$ cat config.mk
export PLATFORM = ihp-sg13g2
export DESIGN_NAME = board_io_conditioner
export DESIGN_NICKNAME = d
export VERILOG_FILES = /design/src/rtl/board_io_conditioner.sv
export SDC_FILE = /design/constraint.sdc
export NUM_CORES = 1
export LEC_CHECK = 0
export BUFFER_PORTS_ARGS = -buffer_cell sg13g2_buf_2
export CORE_ASPECT_RATIO = 0.6
export CORE_MARGIN = 20
export CORE_UTILIZATION = 28
export DETAILED_ROUTE_END_ITERATION = 10
export GPL_TIMING_DRIVEN = 0
export PLACE_DENSITY_LB_ADDON = 0.1
export SETUP_SLACK_MARGIN = 0.3
export SYNTH_ARGS = -nofsm -noshare
export SYNTH_HDL_FRONTEND = slang
export SYNTH_SLANG_ARGS = --single-unit
$ cat constraint.sdc
create_clock -name i_clk -period 1.2 [get_ports i_clk]
set_input_delay 0.18 -clock i_clk [delete_from_list [all_inputs] [get_ports i_clk]]
set_output_delay 0.18 -clock i_clk [all_outputs]
set_load 0.02 [all_outputs]
$ cat src/rtl/board_io_conditioner.sv
// board_io_conditioner: board-side conditioning between FPGA pins and the core.
// Sequences the core reset from the reset key and PLL lock, synchronises the
// slide switches and debounces the push-buttons with one-cycle press pulses.
// Optional feature macro: BOARD_IO_DEBOUNCE_EN (defined = counter-based key
// debouncers; undefined = keys only re-registered once after synchronisation).
module board_io_conditioner #(
    parameter int N_KEY        = 3,
    parameter int N_SW         = 10,
    parameter int DEBOUNCE_CYC = 250000,
    parameter int RST_HOLD_CYC = 16
) (
    input  logic              i_clk,
    input  logic              i_reset,
    input  logic              i_pll_locked,
    input  logic [N_KEY-1:0]  i_key,
    input  logic [N_SW-1:0]   i_sw,
    output logic              o_core_reset_n,
    output logic [31:0]       o_io_key,
    output logic [31:0]       o_io_sw,
    output logic [N_KEY-1:0]  o_key_press,
    output logic              o_ready
);

    localparam int HOLD_W = (RST_HOLD_CYC > 1) ? $clog2(RST_HOLD_CYC) : 1;
    localparam logic [HOLD_W-1:0] HOLD_LAST = HOLD_W'(RST_HOLD_CYC - 1);

    typedef enum logic {
        S_HOLD = 1'b0,
        S_RUN  = 1'b1
    } state_t;

    logic              lock_meta_q, lock_sync_q;
    logic [N_KEY-1:0]  key_meta_q, key_sync_q;
    logic [N_SW-1:0]   sw_meta_q, sw_sync_q;

    state_t            state_q, state_d;
    logic [HOLD_W-1:0] hold_cnt_q, hold_cnt_d;
    logic              core_reset_n_q, core_reset_n_d;
    logic              ready_q, ready_d;

    logic [N_KEY-1:0]  stable_q, stable_d;
    logic [N_KEY-1:0]  press_q, press_d;
    logic              run_steady;

    // Two-flop synchronisers; idle keys are high (released), lock starts lost
    always_ff @(posedge i_clk or negedge i_reset) begin
        if (!i_reset) begin
            lock_meta_q <= 1'b0;
            lock_sync_q <= 1'b0;
            key_meta_q  <= '1;
            key_sync_q  <= '1;
            sw_meta_q   <= '0;
            sw_sync_q   <= '0;
        end else begin
            lock_meta_q <= i_pll_locked;
            lock_sync_q <= lock_meta_q;
            key_meta_q  <= i_key;
            key_sync_q  <= key_meta_q;
            sw_meta_q   <= i_sw;
            sw_sync_q   <= sw_meta_q;
        end
    end

    // Reset sequencer next state: count stable lock in HOLD, fall back on lock loss
    always_comb begin
        state_d    = state_q;
        hold_cnt_d = hold_cnt_q;
        case (state_q)
            S_HOLD: begin
                if (!lock_sync_q) begin
                    hold_cnt_d = '0;
                end else if (hold_cnt_q == HOLD_LAST) begin
                    state_d    = S_RUN;
                    hold_cnt_d = '0;
                end else begin
                    hold_cnt_d = hold_cnt_q + 1'b1;
                end
            end
            S_RUN: begin
                if (!lock_sync_q) begin
                    state_d    = S_HOLD;
                    hold_cnt_d = '0;
                end
            end
            default: begin
                state_d    = S_HOLD;
                hold_cnt_d = '0;
            end
        endcase
        core_reset_n_d = (state_d == S_RUN);
        ready_d        = (state_d == S_RUN);
    end

    // Sequencer state and its registered outputs; async clear asserts core reset
    always_ff @(posedge i_clk or negedge i_reset) begin
        if (!i_reset) begin
            state_q        <= S_HOLD;
            hold_cnt_q     <= '0;
            core_reset_n_q <= 1'b0;
            ready_q        <= 1'b0;
        end else begin
            state_q        <= state_d;
            hold_cnt_q     <= hold_cnt_d;
            core_reset_n_q <= core_reset_n_d;
            ready_q        <= ready_d;
        end
    end

`ifdef BOARD_IO_DEBOUNCE_EN
    localparam int DEB_W = $clog2(DEBOUNCE_CYC);
    localparam logic [DEB_W-1:0] DEB_LAST = DEB_W'(DEBOUNCE_CYC - 1);

    logic [DEB_W-1:0] deb_cnt_q [N_KEY];
    logic [DEB_W-1:0] deb_cnt_d [N_KEY];

    // Accept a key change only after it has differed from the stable level long enough
    always_comb begin
        stable_d = stable_q;
        for (int i = 0; i < N_KEY; i++) begin
            deb_cnt_d[i] = '0;
            if (key_sync_q[i] != stable_q[i]) begin
                if (deb_cnt_q[i] == DEB_LAST) begin
                    stable_d[i] = key_sync_q[i];
                end else begin
                    deb_cnt_d[i] = deb_cnt_q[i] + 1'b1;
                end
            end
        end
    end

    // Debounce counters, cleared on reset
    always_ff @(posedge i_clk or negedge i_reset) begin
        if (!i_reset) begin
            for (int i = 0; i < N_KEY; i++) begin
                deb_cnt_q[i] <= '0;
            end
        end else begin
            for (int i = 0; i < N_KEY; i++) begin
                deb_cnt_q[i] <= deb_cnt_d[i];
            end
        end
    end
`else
    // Without debouncing the stable level is simply the synchronised key, one cycle later
    always_comb begin
        stable_d = key_sync_q;
    end
`endif

    // Press pulses fire on the stable falling edge, only while the core stays in RUN
    always_comb begin
        run_steady = (state_q == S_RUN) && (state_d == S_RUN);
        press_d    = stable_q & ~stable_d & {N_KEY{run_steady}};
    end

    // Stable key levels and press pulses
    always_ff @(posedge i_clk or negedge i_reset) begin
        if (!i_reset) begin
            stable_q <= '1;
            press_q  <= '0;
        end else begin
            stable_q <= stable_d;
            press_q  <= press_d;
        end
    end

    // Zero-extend the conditioned words to the core's 32-bit I/O registers
    always_comb begin
        o_io_key              = '0;
        o_io_key[N_KEY-1:0]   = stable_q;
        o_io_sw               = '0;
        o_io_sw[N_SW-1:0]     = sw_sync_q;
        o_core_reset_n        = core_reset_n_q;
        o_ready               = ready_q;
        o_key_press           = press_q;
    end

endmodule

==> impl_metrics.toml, run 1 <==
[setup_path]
r2r_setup_slack_ns = 0.50
cp.arrival_ns = 0.84
slowest_delay_ns = 0.25
r2r-end = "hold_cnt_q[3]"
crit_top_cell = "buf_1"
cp-end-kind = "async pin"
rr_worst_depth = 3
startpoint_type = "primary input"
path_cells = "buf_2 -> buf_1 -> buf_1 -> buf_1"
worst-path-buf-inv = 4
critPathMaxFanout = 8
crit_type = "primary input to async pin"
path_delay_family = "buffers and inverters"
worst_ep_required_time_ns = 1.24
r2r_start = "hold_cnt_q[0]"
critPathSlowestCell = "buf_1"

[cells_and_area]
regArea_um2 = 1910
finalNonFillerCells = 221
final_layout_size_suffix_gt1_frac = 0.199
fillCellCount = 527
multi_input_area_um2 = 181
area_growth_pct = 33.3
num-nets-final = 238
diodes = 0

[clock_tree]
clock_latency_ns = 0.22
cts_root_buf = "buf_4"
cts_tree = "done"
cts_max_path_buffers = 2
clock-sinks = 39
htree_levels = 3
clkTransAtPathRegs_ns = 0.04
cts_made_buffers = 9

[status]
status = "completed"

[min_path]
hold_depth = 1
min_from = "i_sw[3]"
hold_path.class = "primary input to flip-flop"
min_to = "sw_meta_q[3]"

[power]
pwr-share-seq = 0.712
switching_share = 0.158
power.total_mw = 2.52
total_leakage_power_nw = 320
powerDensity_nw_per_um2 = 743
switchingPower_mw = 0.399
clockPowerShare = 0.214
ir_worst_vdd_mv = 5.90
internal-power_mw = 2.12
comb_power_share = 0.073

[routing]
drc = 0
routedWlPerCell_um = 21.1
via_per_inst = 3.67
vias = 810
dr.pass1.iters = 2
routed_wl_mm = 4.67
ant_nets = 0
drt_iter0_drc = 18

[floorplan]
num_io_pins = 85
start_util = 0.305
die_y_um = 114
die_w_um = 163
nWellTaps = 0
row_count = 18
core_area_um2 = 8330
die_area_um2 = 18600

[placed_design]
place_inst = 211
place_ws_ns = 0.113
portBuffers = 33
dpl.hpwl_mm = 3.91
place_congestion = 0.559

[sta]
fin_skew_ns = 0.00260
slew-limit-headroom = 0.914
setup_ws_ns = 0.398
max_freq_mhz = 1250
drv_fanout = 0
worst_slew_pin_slew_ns = 0.215
setup_violations = 0
min_period_ns = 0.802
finalSetupTns_ns = 0
finalCritPeriodShare = 0.668
hold_violations = 0
rsz0062_at_grt = "no"
slew_viol_final = 0

[logic_synthesis]
syn_inst = 122
yosysTopAreaCellShare = 0.752
yosysSeqAreaShare = 0.752
syn_avg_cell_area_um2 = 20.8
yosysTopAreaCell = "dfrbpq_1"
ys_ff_latch = 39
yosys-top-cells-count = "52 x buf_1, 39 x dfrbpq_1, 12 x inv_1, 3 x nor3_1"
yosysUniqueCellTypes = 16
yosys_most_used_dff = "dfrbpq_1"
ys_top_cells_by_area = "dfrbpq_1 75%, buf_1 15%, inv_1 2.6%"
synth.most_common_cell = "buf_1"
yosysWarnings = 1
syn_area_um2 = 2540

[job]
maxCapViolCount = 0

[global_routing]
grt_pass1_vias = 848
grt_pass1_wl_mm = 6.59
overflow = 0
grt_max_degree = 9
antenna_found_initial = 0
grt_use_total = 0.0355
area by class of cell:
cell class / instances / share of cell area
sequential: 39 / 0.565
clock buffer: 9 / 0.0386
inverter: 12 / 0.0193
clock inverter: 1 / 0.00161
buffer: 52 / 0.111
timing repair buffer: 39 / 0.102
multi-input combinational: 18 / 0.0536
tie: 51 / 0.109
how the worst max path moves through the flow:
stage               startpoint  slack [ns]  depth (start not counted)             to
floorplan              o_ready        0.53                          3  hold_cnt_q[1]
CTS                    o_ready        0.33                          2        o_ready
finish                 i_reset        0.40                          4   sw_sync_q[6]
global route           i_reset        0.33                          4   sw_sync_q[6]
detailed placement     i_reset        0.11                          4   sw_sync_q[3]
global placement       i_reset        0.32                          1   sw_sync_q[3]
registers in the layout, indices dropped and copies added (netlist names), 3 cells and up:
name and flops:
hold_cnt_q 4, key_meta_q 3, key_sync_q 3, o_key_press 3, stable_q 3, sw_meta_q 10, sw_sync_q 10
placed cells by master, fill, tap and decap left out:
cell type and n:
and2_1 2, inv_1 13, nor3_1 3, a21oi_1 1, xnor2_1 1, and3_1 1, dfrbpq_2 1, dfrbpq_1 38
nand2b_1 2, nand3_1 1, nor2_1 1, xor2_1 1, buf_4 9, buf_1 57, nand2_1 1, nand3b_1 2
buf_2 34, o21ai_1 2, tielo 51
power groups by stage:
| stage | Clock, mW | Sequential (mW) | Combinational [mW] |
|---|---|---|---|
| after CTS | 0.570 | 1.79 | 0.174 |
| after global placement | 0 | 1.81 | 0.168 |
| after global routing | 0.611 | 1.79 | 0.202 |
| after floorplan | 0 | 1.82 | 0.109 |
| final | 0.540 | 1.79 | 0.184 |
| after detailed placement | 0 | 1.81 | 0.173 |
repair_timing:
action                                  4_1_cts  5_1_grt
gates resized for setup                       0        2
endpoints found under the setup margin        0        9
hold buffers                                  0        0
setup buffers                                 0        0
per-layer routing:
metal   vias to the layer above  global-route usage  routed length (um)
Metal1                      503                   -                   -
Metal2                      305              0.0939                2810
Metal3                        2              0.0534                1860
Metal4                        0                   0                   3
Metal5                        -                   0                   0
worst register-to-register path, delay by kind of cell, from the launching register on:
family,cells,stage delay [ns]
AO/OA/AOI/OAI,1,0.08
flip-flops,1,0.21
AND/OR/NAND/NOR,2,0.29
metrics by stage:
stage,hold WS (ns),instance area (um^2),utilization
after floorplan,0.184,2900,-
after global placement,0.184,3200,0.385
after detailed placement,0.184,3250,0.390
after CTS,0.0283,3380,0.406
after global routing,0.0138,3390,0.407
final,0.0461,3390,0.407
kinds of logic after synthesis:
family	count (synthesis)	share of synthesized area
AOI/OAI and AO/OA	3	0.0107
and+or+nand+nor	13	0.0493
DFF	39	0.752
xor gates and xnor gates	2	0.0114
other	1	0.00286
buffers and inverters	64	0.174
Power figures use the tool's default switching activity.
==> inputs of run 2 (changes only) <==
==> constraint.sdc (replaced) <==
create_clock -name i_clk -period 0.8 [get_ports i_clk]
set_input_delay 0.12 -clock i_clk [delete_from_list [all_inputs] [get_ports i_clk]]
set_output_delay 0.12 -clock i_clk [all_outputs]
set_load 0.02 [all_outputs]
==> run 2 against run 1 <==
Effect of this change: hold slack improved by 0.15 ns; combinational power rose by 110%; wire length rose by 7.2%; worst setup slack got worse by 0.28 ns; sequential cell count did not move; final cell count rose by 10%; die area did not move; critical path depth did not move; critical path type is now flip-flop to flip-flop; highest routed layer is now Metal3.
==> impl_metrics.toml, run 2 (synthesis results as in run 1) <==
[power]
switchingPower_mw = 0.626
internal-power_mw = 3.27
pwr-share-seq = 0.693
comb_power_share = 0.097
clockPowerShare = 0.210
ir_worst_vdd_mv = 8.23
total_leakage_power_nw = 301
switching_share = 0.160
power.total_mw = 3.90
powerDensity_nw_per_um2 = 983

[clock_tree]
cts_max_path_buffers = 2
clock-sinks = 39
cts_root_buf = "buf_4"
clock_latency_ns = 0.22
htree_levels = 3
cts_made_buffers = 9
cts_tree = "done"
clkTransAtPathRegs_ns = 0.04

[routing]
dr.pass1.iters = 4
drt_iter0_drc = 14
vias = 896
ant_nets = 0
routedWlPerCell_um = 20.6
routed_wl_mm = 5.01
drc = 0
via_per_inst = 3.69

[setup_path]
worst_ep_required_time_ns = 0.91
critPathSlowestCell = "dfrbpq_2"
path_cells = "buf_4 -> nand2b_1 -> xnor2_1 -> and2_1"
cp-end-kind = "flip-flop"
critPathMaxFanout = 6
slowest_delay_ns = 0.19
startpoint_type = "flip-flop"
cp.arrival_ns = 0.79
crit_type = "flip-flop to flip-flop"

[floorplan]
die_w_um = 163
die_y_um = 114
num_io_pins = 85
core_area_um2 = 8330
row_count = 18
nWellTaps = 0
die_area_um2 = 18600
start_util = 0.305

[sta]
rsz0062_at_grt = "yes"
fin_skew_ns = 0.00167
slew-limit-headroom = 0.914
max_freq_mhz = 1470
slew_viol_final = 0
worst_slew_pin_slew_ns = 0.215
min_period_ns = 0.682
setup_violations = 0
hold_violations = 0
finalCritPeriodShare = 0.852
drv_fanout = 0

[placed_design]
dpl.hpwl_mm = 3.96
place_congestion = 0.589
portBuffers = 33
place_area_um2 = 3250

[cells_and_area]
layout_commonest_cell = "buf_1"
area_growth_pct = 56.2
multi_input_area_um2 = 207
most-common-layout-cells = "59 x buf_1, 51 x tielo, 27 x dfrbpq_1, 22 x buf_2, 15 x buf_8"
stdcell_area_um2 = 3970
biggestRegsByFlops = "sw_meta_q: 10 flops, sw_sync_q: 10 flops, hold_cnt_q: 4 flops"
regArea_um2 = 1930
num-nets-final = 260
final_layout_size_suffix_gt1_frac = 0.280
diodes = 0
fillCellCount = 493
final_util = 0.477

[global_routing]
grt_max_degree = 9
overflow = 0
antenna_found_initial = 0
grt_use_total = 0.0375
grt_pass1_vias = 971
grt_pass1_wl_mm = 7.07

[min_path]
hold_path.class = "flip-flop to flip-flop"

[status]
status = "completed"

[job]
maxCapViolCount = 0
[run 2: changes by cell type in the layout (fill, tap and decap cells not counted), sizes merged]
cell and delta:
buf +8, dlygate4sd3 +14
[run 2: final timing paths]
check	startpoint	to	slack (ns)	depth (start not counted)
max	o_ready	hold_cnt_q[1]	0.12	4
min	lock_meta_q	lock_sync_q	0.19	0
max reg2reg	o_ready	hold_cnt_q[1]	0.12	4
min reg2reg	lock_meta_q	lock_sync_q	0.19	0
max in group asynchronous	i_reset	key_sync_q[0]	0.33	4
min in group asynchronous	i_reset	sw_sync_q[0]	0.20	2
[run 2: layout make-up]
cell class	count	share of cell area
buffer	52	0.0955
clock buffer	9	0.0329
clock inverter	1	0.00137
inverter	12	0.0178
multi-input combinational	18	0.0521
sequential	39	0.487
tie	51	0.0932
timing repair buffer	61	0.220
[run 2: metrics by stage]
| stage | instances | worst slack [ns] | hold slack (ns) | TNS, ns |
|---|---|---|---|---|
| 6_report | 243 | 0.118 | 0.193 | 0 |
| 3_3_place_gp | 205 | -0.0210 | 0.184 | -0.514 |
| 3_5_place_dp | 211 | -0.175 | 0.184 | -1.40 |
| 5_1_grt | 243 | 0.0728 | 0.192 | 0 |
| 2_1_floorplan | 172 | 0.189 | 0.152 | 0 |
| 4_1_cts | 239 | 0.104 | 0.185 | 0 |
[run 2: power by group through the flow]
stage               registers (mW)  clock network [mW]  logic [mW]
detailed placement            2.72                   0       0.262
CTS                           2.70               0.858       0.345
global route                  2.71               0.932       0.411
global placement              2.71                   0       0.253
floorplan                     2.73                   0       0.164
finish                        2.70               0.818       0.379
[run 2: worst max-delay path, delay by kind of cell, from the launching register on]
kind	cells	cell delay [ns]
xor+xnor	1	0.09
buf+inv	1	0.10
flops	1	0.19
simple gates	2	0.18
[run 2: routing by layer]
layer / vias to the layer above / wire [um] / GRT usage
Metal1: 543 / - / -
Metal2: 353 / 2990 / 0.0952
Metal3: 0 / 2020 / 0.0597
Metal4: 0 / 0 / 0
Metal5: - / 0 / 0
[run 2: timing repair]
action / CTS / global route
cloned: 0 / 0
setup endpoints to repair: 42 / 34
endpoints found under the hold margin: 14 / 0
gates resized for setup: 30 / 10
pin swaps: 1 / 2
hold buffers: 14 / 0
setup buffers: 4 / 4
==> inputs of run 3 (changes only) <==
--- a/config.mk
+++ b/config.mk
@@ -9,6 +9,7 @@
 export CORE_ASPECT_RATIO = 0.6
 export CORE_MARGIN = 20
 export CORE_UTILIZATION = 28
+export CTS_BUF_LIST = sg13g2_buf_8 sg13g2_buf_16
 export DETAILED_ROUTE_END_ITERATION = 10
 export GPL_TIMING_DRIVEN = 0
 export PLACE_DENSITY_LB_ADDON = 0.1
==> run 3 against run 2 <==
Effect of this change: critical path depth shrank 2; combinational power is 12% lower; sequential share of layout area rose by 1.8 points; register-to-register slack improved by 0.03 ns; critical endpoint is now o_ready.
==> impl_metrics.toml, run 3 (synthesis results as in run 1) <==
[status]
status = "completed"

[routing]
ant_nets = 0
drc = 0
via_per_inst = 3.70
drt_iter0_drc = 29
routed_wl_mm = 4.86
vias = 843
routedWlPerCell_um = 21.3
dr.pass1.iters = 2

[sta]
fin_skew_ns = 0.000682
slew-limit-headroom = 0.910
min_period_ns = 0.657
finalSetupTns_ns = 0
setup_ws_ns = 0.143
setup_violations = 0
finalCritPeriodShare = 0.821
rsz0062_at_grt = "yes"
slew_viol_final = 0
whs_ns = 0.0404
hold_violations = 0
worst_slew_pin_slew_ns = 0.226
max_freq_mhz = 1520
drv_fanout = 0

[cells_and_area]
area_growth_pct = 50.6
diodes = 0
finalNonFillerCells = 228
biggestRegsByFlops = "sw_meta_q: 10 flops, sw_sync_q: 10 flops, hold_cnt_q: 4 flops"
fillCellCount = 497
final_layout_size_suffix_gt1_frac = 0.298
layout_commonest_cell = "buf_1"
final_util = 0.460
most-common-layout-cells = "59 x buf_1, 51 x tielo, 26 x buf_8, 26 x dfrbpq_1, 22 x buf_2"
num-nets-final = 245

[setup_path]
r2r_start = "hold_cnt_q[0]"
r2r-end = "hold_cnt_q[2]"
critPathMaxFanout = 7
crit_type = "flip-flop to primary output"
cp.arrival_ns = 0.54
r2r_setup_slack_ns = 0.15
cp-end-kind = "primary output"
worst_ep_required_time_ns = 0.68
rr_worst_depth = 4
startpoint_type = "flip-flop"

[floorplan]
core_area_um2 = 8330
start_util = 0.305
nWellTaps = 0
row_count = 18
die_w_um = 163
die_area_um2 = 18600
die_y_um = 114
num_io_pins = 85

[power]
clockPowerShare = 0.299
powerDensity_nw_per_um2 = 1140
comb_power_share = 0.077
ir_worst_vdd_mv = 6.27
switching_share = 0.158
switchingPower_mw = 0.689
total_leakage_power_nw = 308
internal-power_mw = 3.66
pwr-share-seq = 0.624

[clock_tree]
cts_tree = "done"
clkTransAtPathRegs_ns = 0.03
cts_hold_buf = 0
clock-sinks = 39
cts_root_buf = "buf_8"
cts_made_buffers = 9
cts_max_path_buffers = 2
htree_levels = 3
clock_latency_ns = 0.17

[min_path]
hold_path.class = "primary input to flip-flop"
hold_depth = 1
min_from = "i_sw[9]"
min_to = "sw_meta_q[9]"

[global_routing]
grt_pass1_wl_mm = 6.94
grt_max_degree = 9
antenna_found_initial = 0
grt_use_total = 0.0369
overflow = 0
grt_pass1_vias = 927

[placed_design]
place_inst = 211
portBuffers = 33
place_ws_ns = -0.175
place_congestion = 0.589
dpl.hpwl_mm = 3.96

[job]
maxCapViolCount = 0
[run 3: cell types whose count changed in the layout (fill, tap and decap cells not counted), sizes merged]
cell,change
buf,-1
dlygate4sd3,-14
[run 3: area by class of cell]
| class | instances | area [um^2] | share of cell area |
|---|---|---|---|
| plain buffers | 52 | 379 | 0.0991 |
| clock buffers | 9 | 212 | 0.0555 |
| clock inverters | 1 | 5.44 | 0.00142 |
| inverters | 12 | 70.8 | 0.0185 |
| multi-input cells | 18 | 207 | 0.0540 |
| flip-flops and latches | 39 | 1930 | 0.505 |
| tie cells | 51 | 370 | 0.0967 |
| repair buffers | 46 | 650 | 0.170 |
[run 3: metrics by stage]
step	power, mW	area, um^2
after floorplan	2.89	2910
after global placement	2.97	3210
after detailed placement	2.98	3250
after CTS	4.35	3730
after global routing	4.50	3830
final	4.35	3830
[run 3: worst max-delay path by stage]
stage               startpoint       endpoint  slack [ns]  cells past startpoint
floorplan              o_ready  hold_cnt_q[1]        0.19                      3
global placement       i_reset        o_ready       -0.02                      1
detailed placement     i_reset   sw_meta_q[3]       -0.18                      4
CTS                    o_ready        o_ready        0.13                      2
global route           o_ready        o_ready        0.11                      2
finish                 o_ready        o_ready        0.14                      2
[run 3: worst max-delay path, stage by stage, from the launching register on]
cell and delay [ns]:
dfrbpq_2 0.21, buf_2 0.09, buf_8 0.07
[run 3: routing by layer]
layer / up-vias / wire [um] / track usage
Metal1: 514 / - / -
Metal2: 325 / 2890 / 0.0945
Metal3: 4 / 1960 / 0.0580
Metal4: 0 / 10 / 0
Metal5: - / 0 / 0
[run 3: power groups by stage]
stage                     clock, mW  sequential, mW  combinational, mW
after global placement            0            2.71              0.253
after global routing           1.41            2.72              0.364
after floorplan                   0            2.73              0.164
final                          1.30            2.71              0.334
after detailed placement          0            2.72              0.262
after CTS                      1.34            2.71              0.305
[run 3: what timing repair did]
item,in CTS,in global routing
setup endpoints to repair,47,34
pin swaps,0,3
gates resized for setup,30,12
cloned,0,0
endpoints found under the hold margin,0,0
setup buffers,5,2
